<file path="config.mk">
export PLATFORM = asap7
export DESIGN_NAME = fetch_ctrl
export DESIGN_NICKNAME = d
export VERILOG_FILES = /design/src/rtl/fetch_ctrl.sv
export SDC_FILE = /design/constraint.sdc
export NUM_CORES = 1
export LEC_CHECK = 0
export ABC_CLOCK_PERIOD_IN_PS = 820
export BUFFER_PORTS_ARGS = -buffer_cell BUFx2_ASAP7_75t_R
export CORE_MARGIN = 3
export CORE_UTILIZATION = 27
export CORNER = WC
export DETAILED_ROUTE_END_ITERATION = 8
export GPL_ROUTABILITY_DRIVEN = 0
export PLACE_DENSITY = 0.58
export SYNTH_ARGS = -nofsm -noshare
export SYNTH_HDL_FRONTEND = slang
export SYNTH_SLANG_ARGS = --single-unit
</file>
<file path="constraint.sdc">
# times in ps, capacitances in fF
create_clock -name i_clk -period 820 [get_ports i_clk]
set_input_delay 205 -clock i_clk [delete_from_list [all_inputs] [get_ports i_clk]]
set_output_delay 205 -clock i_clk [all_outputs]
set_load 5 [all_outputs]
</file>
<file path="src/rtl/fetch_ctrl.sv">
// rtl/fetch_ctrl.sv - fetch sequencer: owns the PC, keeps one memory request in flight,
// buffers the returned instruction for decode and drops wrong-path responses after a redirect.
module fetch_ctrl #(
  parameter int                WIDTH    = 32,
  parameter logic [WIDTH-1:0]  RESET_PC = '0
) (
  input  logic             i_clk,
  input  logic             i_rst,
  input  logic             i_stall_decode,
  input  logic             i_pcsrc_decode,
  input  logic             i_jump_decode,
  input  logic [WIDTH-1:0] i_pc_branch,
  input  logic [WIDTH-1:0] i_pc_jump,
  output logic             o_mem_req,
  output logic [WIDTH-1:0] o_mem_addr,
  input  logic             i_mem_ready,
  input  logic [WIDTH-1:0] i_mem_rdata,
  output logic             o_fetch_valid,
  output logic [WIDTH-1:0] o_instr_fetch,
  output logic [WIDTH-1:0] o_pc_fetch
);

  typedef enum logic [2:0] {
    S_IDLE = 3'd0,
    S_REQ  = 3'd1,
    S_WAIT = 3'd2,
    S_HOLD = 3'd3,
    S_KILL = 3'd4
  } state_t;

  state_t           r_state;
  state_t           w_next;
  logic [WIDTH-1:0] r_pc;
  logic [WIDTH-1:0] r_skid;
  logic [WIDTH-1:0] r_instr;
  logic [WIDTH-1:0] r_pc_fetch;
  logic             r_valid;

  logic             w_redirect;
  logic             w_consume;
  logic             w_buf_free;
  logic [WIDTH-1:0] w_target;
  logic [WIDTH-1:0] w_pc_inc;
  logic             w_load;
  logic             w_skid_load;
  logic [WIDTH-1:0] w_load_data;
  logic [WIDTH-1:0] w_pc_next;

  // Decode-side control is only honoured when decode is actually advancing.
  assign w_redirect = (i_jump_decode | i_pcsrc_decode) & ~i_stall_decode;
  assign w_target   = i_jump_decode ? i_pc_jump : i_pc_branch;
  assign w_consume  = r_valid & ~i_stall_decode;
  assign w_buf_free = ~r_valid | w_consume;
  assign w_pc_inc   = r_pc + WIDTH'(4);

  always_ff @(posedge i_clk) begin
    if (i_rst) r_state <= S_IDLE;
    else       r_state <= w_next;
  end

  always_comb begin
    w_next = r_state;
    case (r_state)
      S_IDLE: w_next = S_REQ;
      S_REQ:  w_next = w_redirect ? S_KILL : S_WAIT;
      S_WAIT: begin
        if (i_mem_ready)     w_next = (w_redirect || w_buf_free) ? S_REQ : S_HOLD;
        else if (w_redirect) w_next = S_KILL;
      end
      S_HOLD: if (!i_stall_decode) w_next = S_REQ;
      S_KILL: if (i_mem_ready) w_next = S_REQ;
      default: w_next = S_IDLE;
    endcase
  end

  always_comb begin
    o_mem_req   = (r_state == S_REQ);
    o_mem_addr  = (r_state == S_REQ) ? r_pc : '0;
    w_load      = 1'b0;
    w_skid_load = 1'b0;
    w_load_data = i_mem_rdata;
    case (r_state)
      S_WAIT: begin
        w_load      = i_mem_ready & ~w_redirect & w_buf_free;
        w_skid_load = i_mem_ready & ~w_redirect & ~w_buf_free;
      end
      S_HOLD: begin
        w_load      = ~i_stall_decode & ~w_redirect;
        w_load_data = r_skid;
      end
      default: ;
    endcase
  end

  // pc always names the next instruction to fetch; it only advances once that instruction lands in the buffer.
  assign w_pc_next = w_redirect ? w_target : (w_load ? w_pc_inc : r_pc);

  always_ff @(posedge i_clk) begin
    if (i_rst) begin
      r_pc       <= RESET_PC;
      r_skid     <= '0;
      r_instr    <= '0;
      r_pc_fetch <= '0;
      r_valid    <= 1'b0;
    end else begin
      r_pc <= w_pc_next;
      if (w_skid_load) r_skid <= i_mem_rdata;
      if (w_load) begin
        r_instr    <= w_load_data;
        r_pc_fetch <= w_pc_inc;
        r_valid    <= 1'b1;
      end else if (w_consume || w_redirect) begin
        r_valid <= 1'b0;
      end
    end
  end

  assign o_fetch_valid = r_valid;
  assign o_instr_fetch = r_instr;
  assign o_pc_fetch    = r_pc_fetch;

endmodule

</file>
<file path="asap7_excerpts/config.mk">
# Excerpt of asap7/config.mk
# The design's config.mk overrides what is set with ?=.
export DONT_USE_CELLS          = *x1p*_ASAP7* *xp*_ASAP7*
export DONT_USE_CELLS          += SDF* ICG*
export IO_PLACER_H             ?= M4
export IO_PLACER_V             ?= M5
export MIN_ROUTING_LAYER       ?= M2
export MIN_CLK_ROUTING_LAYER   ?= M4
export MAX_ROUTING_LAYER       ?= M7
</file>
<file path="asap7_excerpts/tech.lef">
# Excerpt of asap7/lef/asap7_tech_1x_201209.lef
LAYER M1
  TYPE ROUTING ;
  DIRECTION VERTICAL ;
  PITCH 0.036 ;
  WIDTH 0.018 ;
END M1
LAYER M2
  TYPE ROUTING ;
  DIRECTION HORIZONTAL ;
  WIDTH 0.018 ;
  PITCH 0.045 0.036 ;
END M2
LAYER M3
  TYPE ROUTING ;
  DIRECTION VERTICAL ;
  PITCH 0.036 ;
  WIDTH 0.018 ;
END M3
LAYER M4
  TYPE ROUTING ;
  DIRECTION HORIZONTAL ;
  PITCH 0.048 ;
  WIDTH 0.024 ;
END M4
LAYER M5
  TYPE ROUTING ;
  DIRECTION VERTICAL ;
  PITCH 0.048 ;
  WIDTH 0.024 ;
END M5
LAYER M6
  TYPE ROUTING ;
  DIRECTION HORIZONTAL ;
  PITCH 0.064 ;
  WIDTH 0.032 ;
END M6
LAYER M7
  TYPE ROUTING ;
  DIRECTION VERTICAL ;
  PITCH 0.064 ;
  WIDTH 0.032 ;
  TYPE ROUTING ;
  DIRECTION VERTICAL ;
END M7
# Excerpt of asap7/lef/asap7sc7p5t_28_R_1x_220121a.lef
SITE asap7sc7p5t
  CLASS CORE ;
  SIZE 0.054 BY 0.270 ;
END asap7sc7p5t
</file>
<file path="asap7_excerpts/setRC.tcl">
# Excerpt of asap7/setRC.tcl
# Resistance in kohm and capacitance in fF, per um of wire. Final timing uses extracted values instead.
set_layer_rc -layer M2 -resistance 4.62311E-02 -capacitance 1.84542E-01
set_layer_rc -layer M3 -resistance 3.63251E-02 -capacitance 1.53955E-01
set_layer_rc -layer M4 -resistance 2.03083E-02 -capacitance 1.89434E-01
set_layer_rc -layer M5 -resistance 1.93005E-02 -capacitance 1.71593E-01
set_layer_rc -layer M6 -resistance 1.18619E-02 -capacitance 1.76146E-01
set_layer_rc -layer M7 -resistance 1.25311E-02 -capacitance 1.47030E-01
set_wire_rc -signal -resistance 3.23151E-02 -capacitance 1.73323E-01
set_wire_rc -clock -resistance 5.13971E-02 -capacitance 1.44549E-01
</file>
<file path="asap7_excerpts/cells.lib">
/* An excerpt, not the whole library; the values are those that the flow read. It holds, for a
   selection of cell families, the type with the most instances after synthesis of run 1. Some cells
   of the worst setup path after layout of run 1 are included. Delay tables are given for some arcs
   of that path. Further tables are examples, with their first few index points only. All files have
   the units and conditions of the first. Other cells, attributes and tables are omitted. */
/* asap7/lib/NLDM/asap7sc7p5t_INVBUF_RVT_SS_nldm_220122.lib.gz */
library (asap7sc7p5t_INVBUF_RVT_SS_nldm_211120) {
  delay_model : table_lookup;
  capacitive_load_unit (1,ff);
  leakage_power_unit : "1pW";
  time_unit : "1ps";
  voltage_unit : "1V";
  nom_temperature : 100;
  nom_voltage : 0.63;
  operating_conditions (PVT_0P63V_100C) {
    process : 1;
    temperature : 100;
    voltage : 0.63;
  }
  lu_table_template (delay_template_7x7_x1) {
    variable_1 : input_net_transition;
    variable_2 : total_output_net_capacitance;
  }
  cell (BUFx2_ASAP7_75t_R) {
    area : 0.0729;
    leakage_power () {
      value : 1885.9;
    }
    pin (Y) {
      direction : output;
      function : "A";
    }
    pin (A) {
      direction : input;
      capacitance : 0.5065;
    }
  }
  cell (BUFx6f_ASAP7_75t_R) {
    area : 0.1458;
    pin (Y) {
      direction : output;
      function : "A";
      timing () {
        related_pin : "A";
        timing_sense : positive_unate;
        timing_type : combinational;
        cell_fall (delay_template_7x7_x1) {
          index_1 ("5, 10, 20, 40, 80, 160, 320");
          index_2 ("2.88, 5.76, 11.52, 23.04, 46.08, 92.16, 184.32");
          values ( \
            "23.4347, 26.8166, 32.4494, 42.4492, 61.4884, 99.0754, 174.014", \
            "25.3251, 28.6431, 34.2268, 44.2316, 63.2571, 100.827, 175.808", \
            "28.8082, 32.1925, 37.8381, 47.8333, 66.8814, 104.484, 179.415", \
            "35.6888, 39.0962, 44.7122, 54.6717, 73.7153, 111.175, 186.126", \
            "45.8207, 49.4843, 55.4354, 65.6246, 84.6795, 122.125, 197.015", \
            "59.1864, 63.2342, 69.599, 80.1976, 99.4632, 136.81, 211.456", \
            "76.2117, 80.7925, 87.8708, 99.0524, 118.571, 156.154, 230.7" \
          );
        }
      }
    }
    pin (A) {
      direction : input;
      capacitance : 1.11924;
    }
  }
}
/* asap7/lib/NLDM/asap7sc7p5t_SEQ_RVT_SS_nldm_220123.lib */
library (asap7sc7p5t_SEQ_RVT_SS_nldm_220123) {
  power_lut_template (passive_power_template_7x1) {
    variable_1 : input_transition_time;
  }
  cell (DFFHQNx1_ASAP7_75t_R) {
    area : 0.2916;
    leakage_power () {
      value : 3148.24;
    }
    pin (QN) {
      direction : output;
      function : "IQN";
    }
    pin (CLK) {
      direction : input;
      capacitance : 0.446638;
      internal_power () {
        when : "(!D * !QN)";
        fall_power (passive_power_template_7x1) {
          index_1 ("5, 10, 20");
          values ( \
            "0.451302, 0.449199, 0.445102" \
          );
        }
      }
    }
    pin (D) {
      direction : input;
      capacitance : 0.524726;
    }
    ff (IQN,IQNN) {
      clocked_on : "CLK";
      next_state : "!D";
    }
  }
}
/* asap7/lib/NLDM/asap7sc7p5t_SIMPLE_RVT_SS_nldm_211120.lib.gz */
library (asap7sc7p5t_SIMPLE_RVT_SS_nldm_211120) {
  lu_table_template (delay_template_7x7_x1) {
    variable_1 : input_net_transition;
    variable_2 : total_output_net_capacitance;
  }
  cell (NAND2x1_ASAP7_75t_R) {
    area : 0.08748;
    leakage_power () {
      value : 1019.9;
    }
    pin (Y) {
      direction : output;
      function : "(!A) + (!B)";
    }
    pin (A) {
      direction : input;
      capacitance : 0.924899;
    }
    pin (B) {
      direction : input;
      capacitance : 0.924444;
    }
  }
  cell (NOR2x1_ASAP7_75t_R) {
    area : 0.08748;
    pin (Y) {
      direction : output;
      function : "(!A * !B)";
      timing () {
        related_pin : "B";
        timing_sense : negative_unate;
        timing_type : combinational;
        cell_rise (delay_template_7x7_x1) {
          index_1 ("5, 10, 20, 40, 80, 160, 320");
          index_2 ("0.72, 1.44, 2.88, 5.76, 11.52, 23.04, 46.08");
          values ( \
            "12.1889, 16.9342, 26.1668, 44.5129, 81.1016, 154.208, 300.317", \
            "13.4956, 18.2622, 27.5688, 45.9378, 82.7083, 155.675, 301.895", \
            "16.5138, 21.2471, 30.6211, 48.9933, 85.4895, 158.619, 304.702", \
            "20.4932, 26.8619, 36.9603, 55.316, 91.9271, 164.929, 310.919", \
            "25.4163, 33.7926, 47.462, 68.3238, 104.858, 177.894, 323.032", \
            "30.898, 42.3245, 60.5409, 88.2329, 130.883, 203.894, 349.498", \
            "36.5327, 51.5052, 75.9461, 112.316, 169.817, 256.109, 400.973" \
          );
        }
      }
    }
    pin (A) {
      direction : input;
      capacitance : 0.940205;
    }
    pin (B) {
      direction : input;
      capacitance : 0.955654;
    }
  }
  cell (OR3x1_ASAP7_75t_R) {
    area : 0.08748;
    pin (Y) {
      direction : output;
      function : "(A) + (B) + (C)";
      timing () {
        related_pin : "A";
        timing_sense : positive_unate;
        timing_type : combinational;
        cell_fall (delay_template_7x7_x1) {
          index_1 ("5, 10, 20, 40, 80, 160, 320");
          index_2 ("0.72, 1.44, 2.88, 5.76, 11.52, 23.04, 46.08");
          values ( \
            "40.2782, 45.7847, 54.8203, 70.3233, 98.9317, 154.837, 266.233", \
            "41.0128, 46.5391, 55.5728, 71.062, 99.6926, 155.596, 266.997", \
            "43.2267, 48.7517, 57.772, 73.2835, 101.901, 157.831, 269.216", \
            "48.7704, 54.2611, 63.2867, 78.7947, 107.433, 163.352, 274.741", \
            "58.1873, 64.1409, 73.3708, 89.0467, 117.685, 173.83, 285.179", \
            "71.2779, 77.2032, 86.6937, 102.781, 132.016, 187.896, 299.295", \
            "89.822, 96.1613, 106.068, 122.492, 151.865, 208.502, 320.693" \
          );
        }
      }
    }
    pin (A) {
      direction : input;
      capacitance : 0.549179;
    }
    pin (B) {
      direction : input;
      capacitance : 0.510903;
    }
    pin (C) {
      direction : input;
      capacitance : 0.511424;
    }
  }
}
</file>
* Yosys cells after proc, flatten, opt, wreduce, memory -nomap -nowiden
Cells that the tools add are included.
Operators by class: $add $sub $neg 1, equal/unequal tests 7, mux-type cells 16, bitwise logic cells 12, reductions and logical operators 6
Operators with widths (number):
- 32-bit 2-to-1 mux | 5
- 32-bit by 3-bit adder with 32-bit output (second input constant) | 1
- 3-bit 2-to-1 mux | 5
- 3-bit one-hot mux with 5 select lines | 1
- 1-bit bitwise AND | 6
- 3-bit by 2-bit equality test with 1-bit output (second input constant) | 2
- 2-bit inequality test (second input constant) | 2
- 1-bit inverter | 4
- 2-bit nonzero test | 2
- 3-bit by 1-bit equality test with 1-bit output (second input constant) | 1
- 3-bit equality test (second input constant) | 1
- 3-bit logical NOT | 1
- 1-bit 2-to-1 mux | 3
- 3-bit inequality test (second input constant) | 1
- 3-bit AND reduction | 1
- 1-bit logical OR | 2
- 2-bit 2-to-1 mux | 1
- 1-bit OR | 2
- 1-bit one-hot mux with 2 select lines | 1
Storage, ports and cells: flip-flop bits (word level) 132, input bits 102, output and inout bits 98, logic and storage cells 48

* Logic depth before layout (Yosys ltp)
Gate-level depths: netlist of run 1.
word-level depth 8, gate-level depth with buffers 10, depth with buffers taken out 6

* Worst setup path after synthesis of run 1
OpenSTA, ideal clock, no wires.
kind input-to-reg, start input port i_jump_decode, end register r_pc_fetch[6], in the netlist o_pc_fetch[6], library setup time 30.0 ps, arrival time 536.2 ps, required time 790.0 ps, path slack 253.8 ps, cell stages on the path 8, path buffers 3, cell sequence NOR2x1 -> OA211x2 -> OA21x2 -> BUFx2 -> BUFx2 -> BUFx2 -> OA21x2 -> NOR2x1
On the way: longest elaborated chain between the ends 6, elaborated cells on any way between the ends 7, classes of those cells 1 x mux; 6 x bitwise
Ends and longest elaborated chain:
- start: declaration | RTL line 11 | input logic i_jump_decode,
- 1-bit OR (*) | RTL line 50 | assign w_redirect = (i_jump_decode | i_pcsrc_decode) & ~i_stall_decode;
- 1-bit bitwise AND (*) | RTL line 50
- 1-bit inverter (*) | RTL line 84, 88
- 1-bit bitwise AND (2 in a row) | RTL line 84 | w_load = i_mem_ready & ~w_redirect & w_buf_free;
- 1-bit one-hot mux with 2 select lines (*) | RTL line 82 | case (r_state)
- end signal: assignment | RTL line 110 | r_pc_fetch <= w_pc_inc;
- end: declaration | RTL line 36 | logic [WIDTH-1:0] r_pc_fetch;
Every way passes the cells marked *; elsewhere a longest branch is shown, timed or not. A chain may end at the register's enable or synchronous reset.

* Worst setup path after layout of run 1
start register r_state[2], end output port o_mem_addr[21]
On the way: longest elaborated chain between the ends 2
Ends and longest elaborated chain:
- start: declaration | RTL line 31 | state_t r_state;
- start signal: assignment | RTL line 58 | else r_state <= w_next;
- 3-bit by 1-bit equality test with 1-bit output | RTL line 78 | o_mem_addr = (r_state == S_REQ) ? r_pc : '0;
- 32-bit 2-to-1 mux | RTL line 78
- end: declaration | RTL line 15 | output logic [WIDTH-1:0] o_mem_addr,
Every way passes these cells.

* Use of the excerpt's cells after synthesis of run 1
Cells by type:
- DFFHQNx1 | number 132, total area 38.491 um2
- BUFx2 | number 116, total area 8.456 um2
- NAND2x1 | number 94, total area 8.223 um2
- NOR2x1 | number 57, total area 4.986 um2
- OR3x1 | number 27, total area 2.362 um2
- BUFx6f | number 4, total area 0.583 um2
- other types (22) | number 482, total area 43.886 um2
- all cells | number 912, total area 106.988 um2

* Worst setup path after layout of run 1, arc by arc
Extracted parasitics: loads include the wires, and delays are computed at the effective capacitance, not at the whole load.
Launch: kind reg-to-output, clock arrival at the launching flip-flop 125.5 ps
Arc by arc:
- DFFHQNx1 | timing arc CLK -> QN, transitions rise -> rise, wire delay to the input 0.0 ps, slew at the input 23.9 ps, output load 3.33 fF, cell delay 99.0 ps, output arrival 224.5 ps
- INVx1 | timing arc A -> Y, transitions rise -> fall, wire delay to the input 0.3 ps, slew at the input 65.9 ps, output load 1.94 fF, cell delay 32.8 ps, output arrival 257.6 ps
- OR3x1 | timing arc A -> Y, transitions fall -> fall, wire delay to the input 0.1 ps, slew at the input 36.1 ps, output load 2.69 fF, cell delay 60.9 ps, output arrival 318.7 ps
- BUFx6f | timing arc A -> Y, transitions fall -> fall, wire delay to the input 0.2 ps, slew at the input 39.8 ps, output load 28.47 fF, cell delay 51.1 ps, output arrival 369.9 ps
- NOR2x1 | timing arc B -> Y, transitions fall -> rise, wire delay to the input 12.9 ps, slew at the input 73.6 ps, output load 1.34 fF, cell delay 31.4 ps, output arrival 414.2 ps
- BUFx2 | timing arc A -> Y, transitions rise -> rise, wire delay to the input 0.4 ps, slew at the input 41.3 ps, output load 5.83 fF, cell delay 51.5 ps, output arrival 466.1 ps
End of the path: arrival time 467.6 ps, required time 615.0 ps, path slack 147.4 ps

==> run summary, run 1 <==
cell area power density: 3180 nW/um2
cts bufs inserted: 17
Int Power: 293 uW
YS warnings: 1
via count: 8023
initial detailed-routing violation count: 217
area of the mapped netlist: 107 um2
reg2reg start: r_pc[2]
cell taking the most area after synthesis: DFFHQNx1
Yosys cell types: 28
die width: 25.9 um
CP Launch Type: flip-flop
Post-Layout Cell Count: 1177
Logic pwr share: 12.8%
share of layout cells above drive strength 1: 45.7%
post-synthesis sequential area ratio: 36.0%
Detail Route Antenna Nets: 0
Pwr Total: 394 uW
post-route minimum period: 673 ps
Placed Cells: 1145
WS Path Type: flip-flop to output port
Synth area leaders: DFFHQNx1 36%, OA211x2 10%, BUFx2 7.9%, NAND2x1 7.7%, AND2x2 6.8%
Clock Power Share: 46.3%
cell row count: 72
Sequential Power Share: 40.9%
Reg2Reg Depth: 6
dpl hpwl: 2350 um
remaining routing DRC violations: 0
Fmax achieved: 1.49 GHz
number of setup buffers added after CTS: 0
die height: 25.9 um
Worst Slack Setup Final: 147 ps
CTS sink count: 132
CP Capture Type: output port
fill cell count: 1812
input/output buffers: 199
full die area: 671 um2
starting density of the core: 27.7%
boundary pin count: 200
P_leak: 1740 nW
Area Overhead vs Synth: 16.1%
WL final: 3150 um
status: finished clean
unrepaired setup endpoints after global routing: no
later-pin clock latency in the skew report: 128 ps
Critical path origin: r_state[2]
1st-pass router iterations: 4
Diodes inserted: 0
Seq cells post-synth: 132
Syn Nets: 1014
net load switching power: 99.9 uW
worst slew pin tran: 249 ps
dpl ws: 155 ps
sw frac: 25.3%
Worst-path clk slew: 26 ps
crit share post-route: 82.0%
R2R setup slack: 184 ps
worst relative slew slack: 22.3%
TNS Setup: 0 ps
vias in the first global route: 7439
fin nets: 1122
first-pass GRT wire length: 4530 um
dpl cell area: 118 um2
H-tree level count: 4
core area: 386 um2
post-synth top area share: 36.0%
Root Driver: BUFx4
clock skew: 8.34 ps
CP endpoint: o_mem_addr[21]
Via density: 6.82
Resized cells post-CTS: 0
CTS tree: done
Clock Path Buffers: 2
Post-synth ARST share: 0%
synthesized instance count: 912
largest net degree at the start of global routing: 96
total track usage: 5.52%
Critical Path RT: 615 ps
R2R Path End: r_pc[31]
final setup fails: 0
CTS hold repair buffers: 0
post-route cell area: 124 um2
hold slack final: 101 ps
Worst EP arrival: 468 ps
end-of-flow core utilization: 32.1%
max-cap violations: 0
Avg WL per Cell: 2.67 um
total grt overflow: 0
Avg Cell Area, Syn: 0.117 um2
top_reg_cell synth: DFFHQNx1
worst vdd ir: 0.00106 V
Slew Limit Fails: 0
HP Class: flip-flop to flip-flop
final hold violation count: 0
worst-path fanout max: 24
-- power groups by stage --
stage	Sequential, mW	Combinational (mW)	Clock, mW
after floorplan	0.165	0.0398	0
after global placement	0.166	0.0508	0
after detailed placement	0.166	0.0510	0
after CTS	0.161	0.0512	0.185
after global routing	0.162	0.0534	0.191
final	0.161	0.0504	0.183
-- cell usage in the layout (no fill, tap or decap) --
master,Yosys,final
INVx4,0,1
CKINVDCx5p33,0,1
OR3x1,27,27
BUFx3,5,1
BUFx24,0,4
AOI211x1,4,4
OA21x2,34,34
AO221x1,4,4
INVx3,0,3
BUFx4,0,1
AND2x2,83,83
BUFx2,116,207
INVx1,92,90
AND4x1,1,1
AO21x1,80,80
XNOR2x1,1,1
AND3x1,18,18
OA31x2,1,1
OAI22x1,2,2
OR5x1,6,6
NOR2x1,57,57
BUFx5,0,3
OR4x1,16,16
BUFx6f,4,3
BUFx10,0,16
INVx6,0,2
OR2x2,9,9
NAND2x1,94,94
AO22x1,1,1
XNOR2x2,3,3
XOR2x2,2,2
BUFx4f,0,2
DFFHQNx1,132,132
INVx5,0,3
INVx2,0,1
AOI21x1,10,10
OA211x2,92,92
OAI21x1,9,9
AO32x1,9,9
-- layout make-up --
| class | count | area, um2 | area share (%) |
|---|---|---|---|
| Timing Repair Buffer | 214 | 16.0 | 12.9 |
| Sequential cell | 132 | 38.5 | 31.0 |
| Multi-Input combinational cell | 563 | 55.0 | 44.3 |
| Inverter | 92 | 4.08 | 3.29 |
| Tap cell | 144 | 4.20 | 3.38 |
| Clock inverter | 9 | 1.08 | 0.869 |
| Clock buffer | 23 | 5.35 | 4.31 |
-- critical path: stages, from the launching register on --
cell and delay, ps:
DFFHQNx1 99, INVx1 33, OR3x1 61, BUFx6f 51, NOR2x1 31, BUFx2 51
-- cells in the mapped netlist (2+ instances only) --
library cell	count
AND2x2	83
AND3x1	18
AO21x1	80
AO221x1	4
AO32x1	9
AOI211x1	4
AOI21x1	10
BUFx2	116
BUFx3	5
BUFx6f	4
DFFHQNx1	132
INVx1	92
NAND2x1	94
NOR2x1	57
OA211x2	92
OA21x2	34
OAI21x1	9
OAI22x1	2
OR2x2	9
OR3x1	27
OR4x1	16
OR5x1	6
XNOR2x2	3
XOR2x2	2
-- registers in the layout, summed over array words and instances (netlist names) --
| signal | count |
|---|---|
| o_fetch_valid | 1 |
| o_instr_fetch | 32 |
| o_pc_fetch | 32 |
| r_pc | 32 |
| r_skid | 32 |
| r_state | 3 |
-- metal layers --
metal	global-route usage (%)	up-vias	wire length [um]
M1	-	3213	-
M2	11.1	4172	1160
M3	9.26	476	1280
M4	3.37	156	395
M5	3.71	6	311
M6	0	0	0
M7	0	-	0
-- how the worst min path moves through the flow --
stage	from	end	slack (ps)	cells past startpoint
after floorplan	o_pc_fetch[10]	o_pc_fetch[10]	99	2
after global placement	o_pc_fetch[27]	o_pc_fetch[27]	100	2
after detailed placement	o_pc_fetch[27]	o_pc_fetch[27]	100	2
after CTS	o_pc_fetch[27]	o_pc_fetch[27]	101	2
after global routing	o_pc_fetch[27]	o_pc_fetch[27]	104	2
final	o_pc_fetch[27]	o_pc_fetch[27]	101	2
-- logic make-up after synthesis --
family / synth area share [%]
AND/OR/NAND/NOR: 25.8
AO/OA/AOI/OAI: 24.7
flip-flops: 36.0
buffers and inverters: 12.6
XOR/XNOR: 0.913
Power figures use the tool's default switching activity.
==> inputs of run 2 (changes only) <==
--- a/config.mk
+++ b/config.mk
@@ -5,7 +5,8 @@
 export SDC_FILE = /design/constraint.sdc
 export NUM_CORES = 1
 export LEC_CHECK = 0
-export ABC_CLOCK_PERIOD_IN_PS = 820
+export ABC_AREA = 1
+export ABC_CLOCK_PERIOD_IN_PS = 671
 export BUFFER_PORTS_ARGS = -buffer_cell BUFx2_ASAP7_75t_R
 export CORE_MARGIN = 3
 export CORE_UTILIZATION = 27
==> constraint.sdc (replaced) <==
# times in ps, capacitances in fF
create_clock -name i_clk -period 671 [get_ports i_clk]
set_input_delay 167.75 -clock i_clk [delete_from_list [all_inputs] [get_ports i_clk]]
set_output_delay 167.75 -clock i_clk [all_outputs]
set_load 5 [all_outputs]
==> run 2 against run 1 <==
Clock-buffer cell count is 5 higher; first-iteration DRC count is 69% lower; die area up 3.1%; register-to-register slack got worse by 92 ps; global-route usage grew 0.12 points; combinational power up 66%; sequential cell count did not move; critical path depth did not move.
==> run summary, run 2 <==
Reg2Reg Depth: 9 (+3)
Worst Hold Path Cells: 2 (unchanged)
worst vdd ir: 0.00163 V (+54%)
Root Driver: BUFx4
Diodes inserted: 0 (unchanged)
adder-cell area share of the yosys netlist: 0% (unchanged)
max-cap violations: 0 (unchanged)
cell row count: 74 (+2.8%)
Slew Limit Fails: 0 (unchanged)
YS warnings: 1 (unchanged)
sw frac: 24.4% (-0.89 points)
Logic pwr share: 15.5% (+2.7 points)
dpl ws: -21.1 ps (-176 ps)
Post-synth ARST share: 0% (unchanged)
later-pin clock latency in the skew report: 128 ps (about the same)
status: finished clean
post-synthesis sequential area ratio: 34.6% (-1.4 points)
Critical path origin: r_state[0]
WS Path Type: flip-flop to output port
most instantiated library cell after synthesis: DFFHQNx1
total track usage: 5.64% (+0.12 points)
Critical Path RT: 503 ps (-112 ps)
CP Capture Type: output port
synthesized instance count: 940 (+3.1%)
leading cell types in the layout, fill and taps excluded: 208 x BUFx2, 132 x DFFHQNx1, 123 x OA21x2
cell taking the most area after synthesis: DFFHQNx1
area of the mapped netlist: 111 um2 (+4.1%)
worst slew pin tran: 280 ps (+31.7 ps)
cts bufs inserted: 17 (unchanged)
Area Overhead vs Synth: 21.3%
Via density: 6.48 (-5.0%)
fin nets: 1218 (+8.6%)
post-route cell area: 135 um2 (+8.7%)
unrepaired setup endpoints after global routing: no
remaining routing DRC violations: 0 (unchanged)
Detail Route Antenna Nets: 0 (unchanged)
largest family of logic cells by synthesized area: compound AO/OA/AOI/OAI gates
worst-path fanout max: 27 (+13%)
Syn Nets: 1042 (+2.8%)
Synth area leaders: DFFHQNx1 35%, OA21x2 11%, AOI21x1 11%, NOR2x1 8.2%, NAND2x1 7.9%
cell area power density: 4010 nW/um2 (+26%)
compound-cell area share of the yosys netlist: 31.8% (+7.1 points)
core area: 405 um2 (+4.7%)
CTS sink count: 132 (unchanged)
total grt overflow: 0 (unchanged)
first-pass GRT wire length: 4770 um (+5.3%)
Hold Path Sink: r_skid[3]
M3 wire len: 1400 um (+9.0%)
Top delay family on crit path: buffers and inverters
Fmax achieved: 1.59 GHz
dpl cell area: 127 um2 (+8.2%)
Worst-path clk slew: 24 ps (-2 ps)
Avg Cell Area, Syn: 0.118 um2 (+0.96%)
share of layout cells above drive strength 1: 42.1% (-3.6 points)
die width: 26.3 um (+1.5%)
Clock Power Share: 47.6% (+1.3 points)
final setup fails: 0 (unchanged)
Worst EP arrival: 462 ps (-5 ps)
boundary pin count: 200 (unchanged)
M2 wire length: 1300 um (+12%)
CTS hold repair buffers: 0 (unchanged)
full die area: 692 um2 (+3.1%)
P_leak: 1850 nW (+6.0%)
final hold violation count: 0 (unchanged)
H-tree level count: 4 (unchanged)
post-route minimum period: 630 ps
CP cell instances: INVx1 > AND3x1 > BUFx4 > AND2x2 > BUFx2
dpl hpwl: 2580 um (+9.6%)
Avg WL per Cell: 2.58 um (-3.5%)
vias in the first global route: 7682 (+3.3%)
input/output buffers: 199 (unchanged)
1st-pass router iterations: 4 (unchanged)
die height: 26.3 um (+1.5%)
CTS tree: done
Yosys cell types: 25 (-11%)
R2R setup slack: 92 ps (-92 ps)
HP Class: primary input to flip-flop
hold_sp: i_mem_rdata[3]
number of buffer and inverter stages on the critical path: 3 (unchanged)
net load switching power: 132 uW (+32%)
most common cell after layout, fill and taps aside: BUFx2
commonest cells in the netlist: 132 x DFFHQNx1, 123 x OA21x2, 113 x INVx1
Int Power: 407 uW (+39%)
WL M4: 451 um (+14%)
starting density of the core: 27.5% (-0.18 points)
R2R Path End: r_pc[10]
reg2reg start: r_state[1]
simple-gate share of the synthesized area: 23.7% (-2.2 points)
initial detailed-routing violation count: 67 (-69%)
crit share post-route: 93.9%
worst relative slew slack: 12.4% (-9.9 points)
clock skew: 8.73 ps (+0.389 ps)
largest net degree at the start of global routing: 77 (-20%)
top_reg_cell synth: DFFHQNx1
CP Launch Type: flip-flop
WL final: 3290 um (+4.6%)
xor/xnor share of the synthesized area: 1.15% (+0.24 points)
Clock Path Buffers: 2 (unchanged)
Worst path slowest cell: DFFHQNx1
slowest stage delay, CP: 93 ps (-6 ps)
post-synth top area share: 34.6% (-1.4 points)
Seq cells post-synth: 132 (unchanged)
Worst Slack Setup Final: 41.0 ps (-106 ps)
via count: 8263 (+3.0%)
TNS Setup: 0 ps (unchanged)
hold slack final: 78.3 ps (-22.3 ps)
Sequential Power Share: 36.9% (-4.0 points)
-- run 2: changes by cell type in the layout (fill, tap and decap cells not counted), moves of 23 or more --
cell,before,now
OA211x2,92,20
AND2x2,83,51
OA21x2,34,123
AO21x1,80,55
OR3x1,27,4
AOI21x1,10,104
NOR2x1,57,104
-- run 2: stage by stage --
step | instances | util (%) | power (mW)
6_report | 1276 | 33.4 | 0.541
5_1_grt | 1276 | 33.4 | 0.557
4_1_cts | 1275 | 33.3 | 0.546
3_5_place_dp | 1244 | 31.5 | 0.291
3_3_place_gp | 1244 | 31.5 | 0.291
2_1_floorplan | 940 | - | 0.269
-- run 2: cell type report --
cell class / count / area (um2)
repair buffers: 219 / 16.6
clock inverters: 3 / 0.467
multi-input cells: 632 / 63.0
well taps: 148 / 4.32
fillers: 1987 / 270
flip-flops and latches: 132 / 38.5
clock buffers: 28 / 7.03
inverters: 114 / 5.10
-- run 2: worst max path at each step --
stage                              to  cells past startpoint  slack, ps
finish                  o_mem_addr[3]                      5         41
global placement             r_pc[10]                      8         -9
floorplan           o_instr_fetch[11]                      8        162
CTS                     o_mem_addr[2]                      5          8
detailed placement           r_pc[10]                      8        -21
global route            o_mem_addr[3]                      5         11
-- run 2: kinds of logic after synthesis --
logic type	after synthesis
compound gates	332
simple gates	292
xor+xnor	8
flops	132
buf+inv	176
-- run 2: power groups by stage --
| stage | sequential [mW] | combinational, mW | clock (mW) |
|---|---|---|---|
| 6_report | 0.200 | 0.0839 | 0.258 |
| 5_1_grt | 0.200 | 0.0891 | 0.267 |
| 4_1_cts | 0.200 | 0.0851 | 0.261 |
| 3_5_place_dp | 0.206 | 0.0847 | 0 |
| 3_3_place_gp | 0.206 | 0.0844 | 0 |
| 2_1_floorplan | 0.205 | 0.0638 | 0 |
-- run 2: repair_timing --
action / CTS / global route
resized for setup: 1 / 1
cloned: 0 / 0
setup endpoints to repair: 26 / 26
setup buffers: 0 / 1
-- run 2: metal layers --
layer | up-vias | track usage [%] | share of wire [%]
M2 | 4379 | 11.7 | 39
M4 | 107 | 4.19 | 14
M5 | 2 | 1.87 | 4.4
M1 | 3378 | - | -
M3 | 397 | 10.0 | 42
M6 | 0 | 0 | 0
M7 | - | 0 | 0
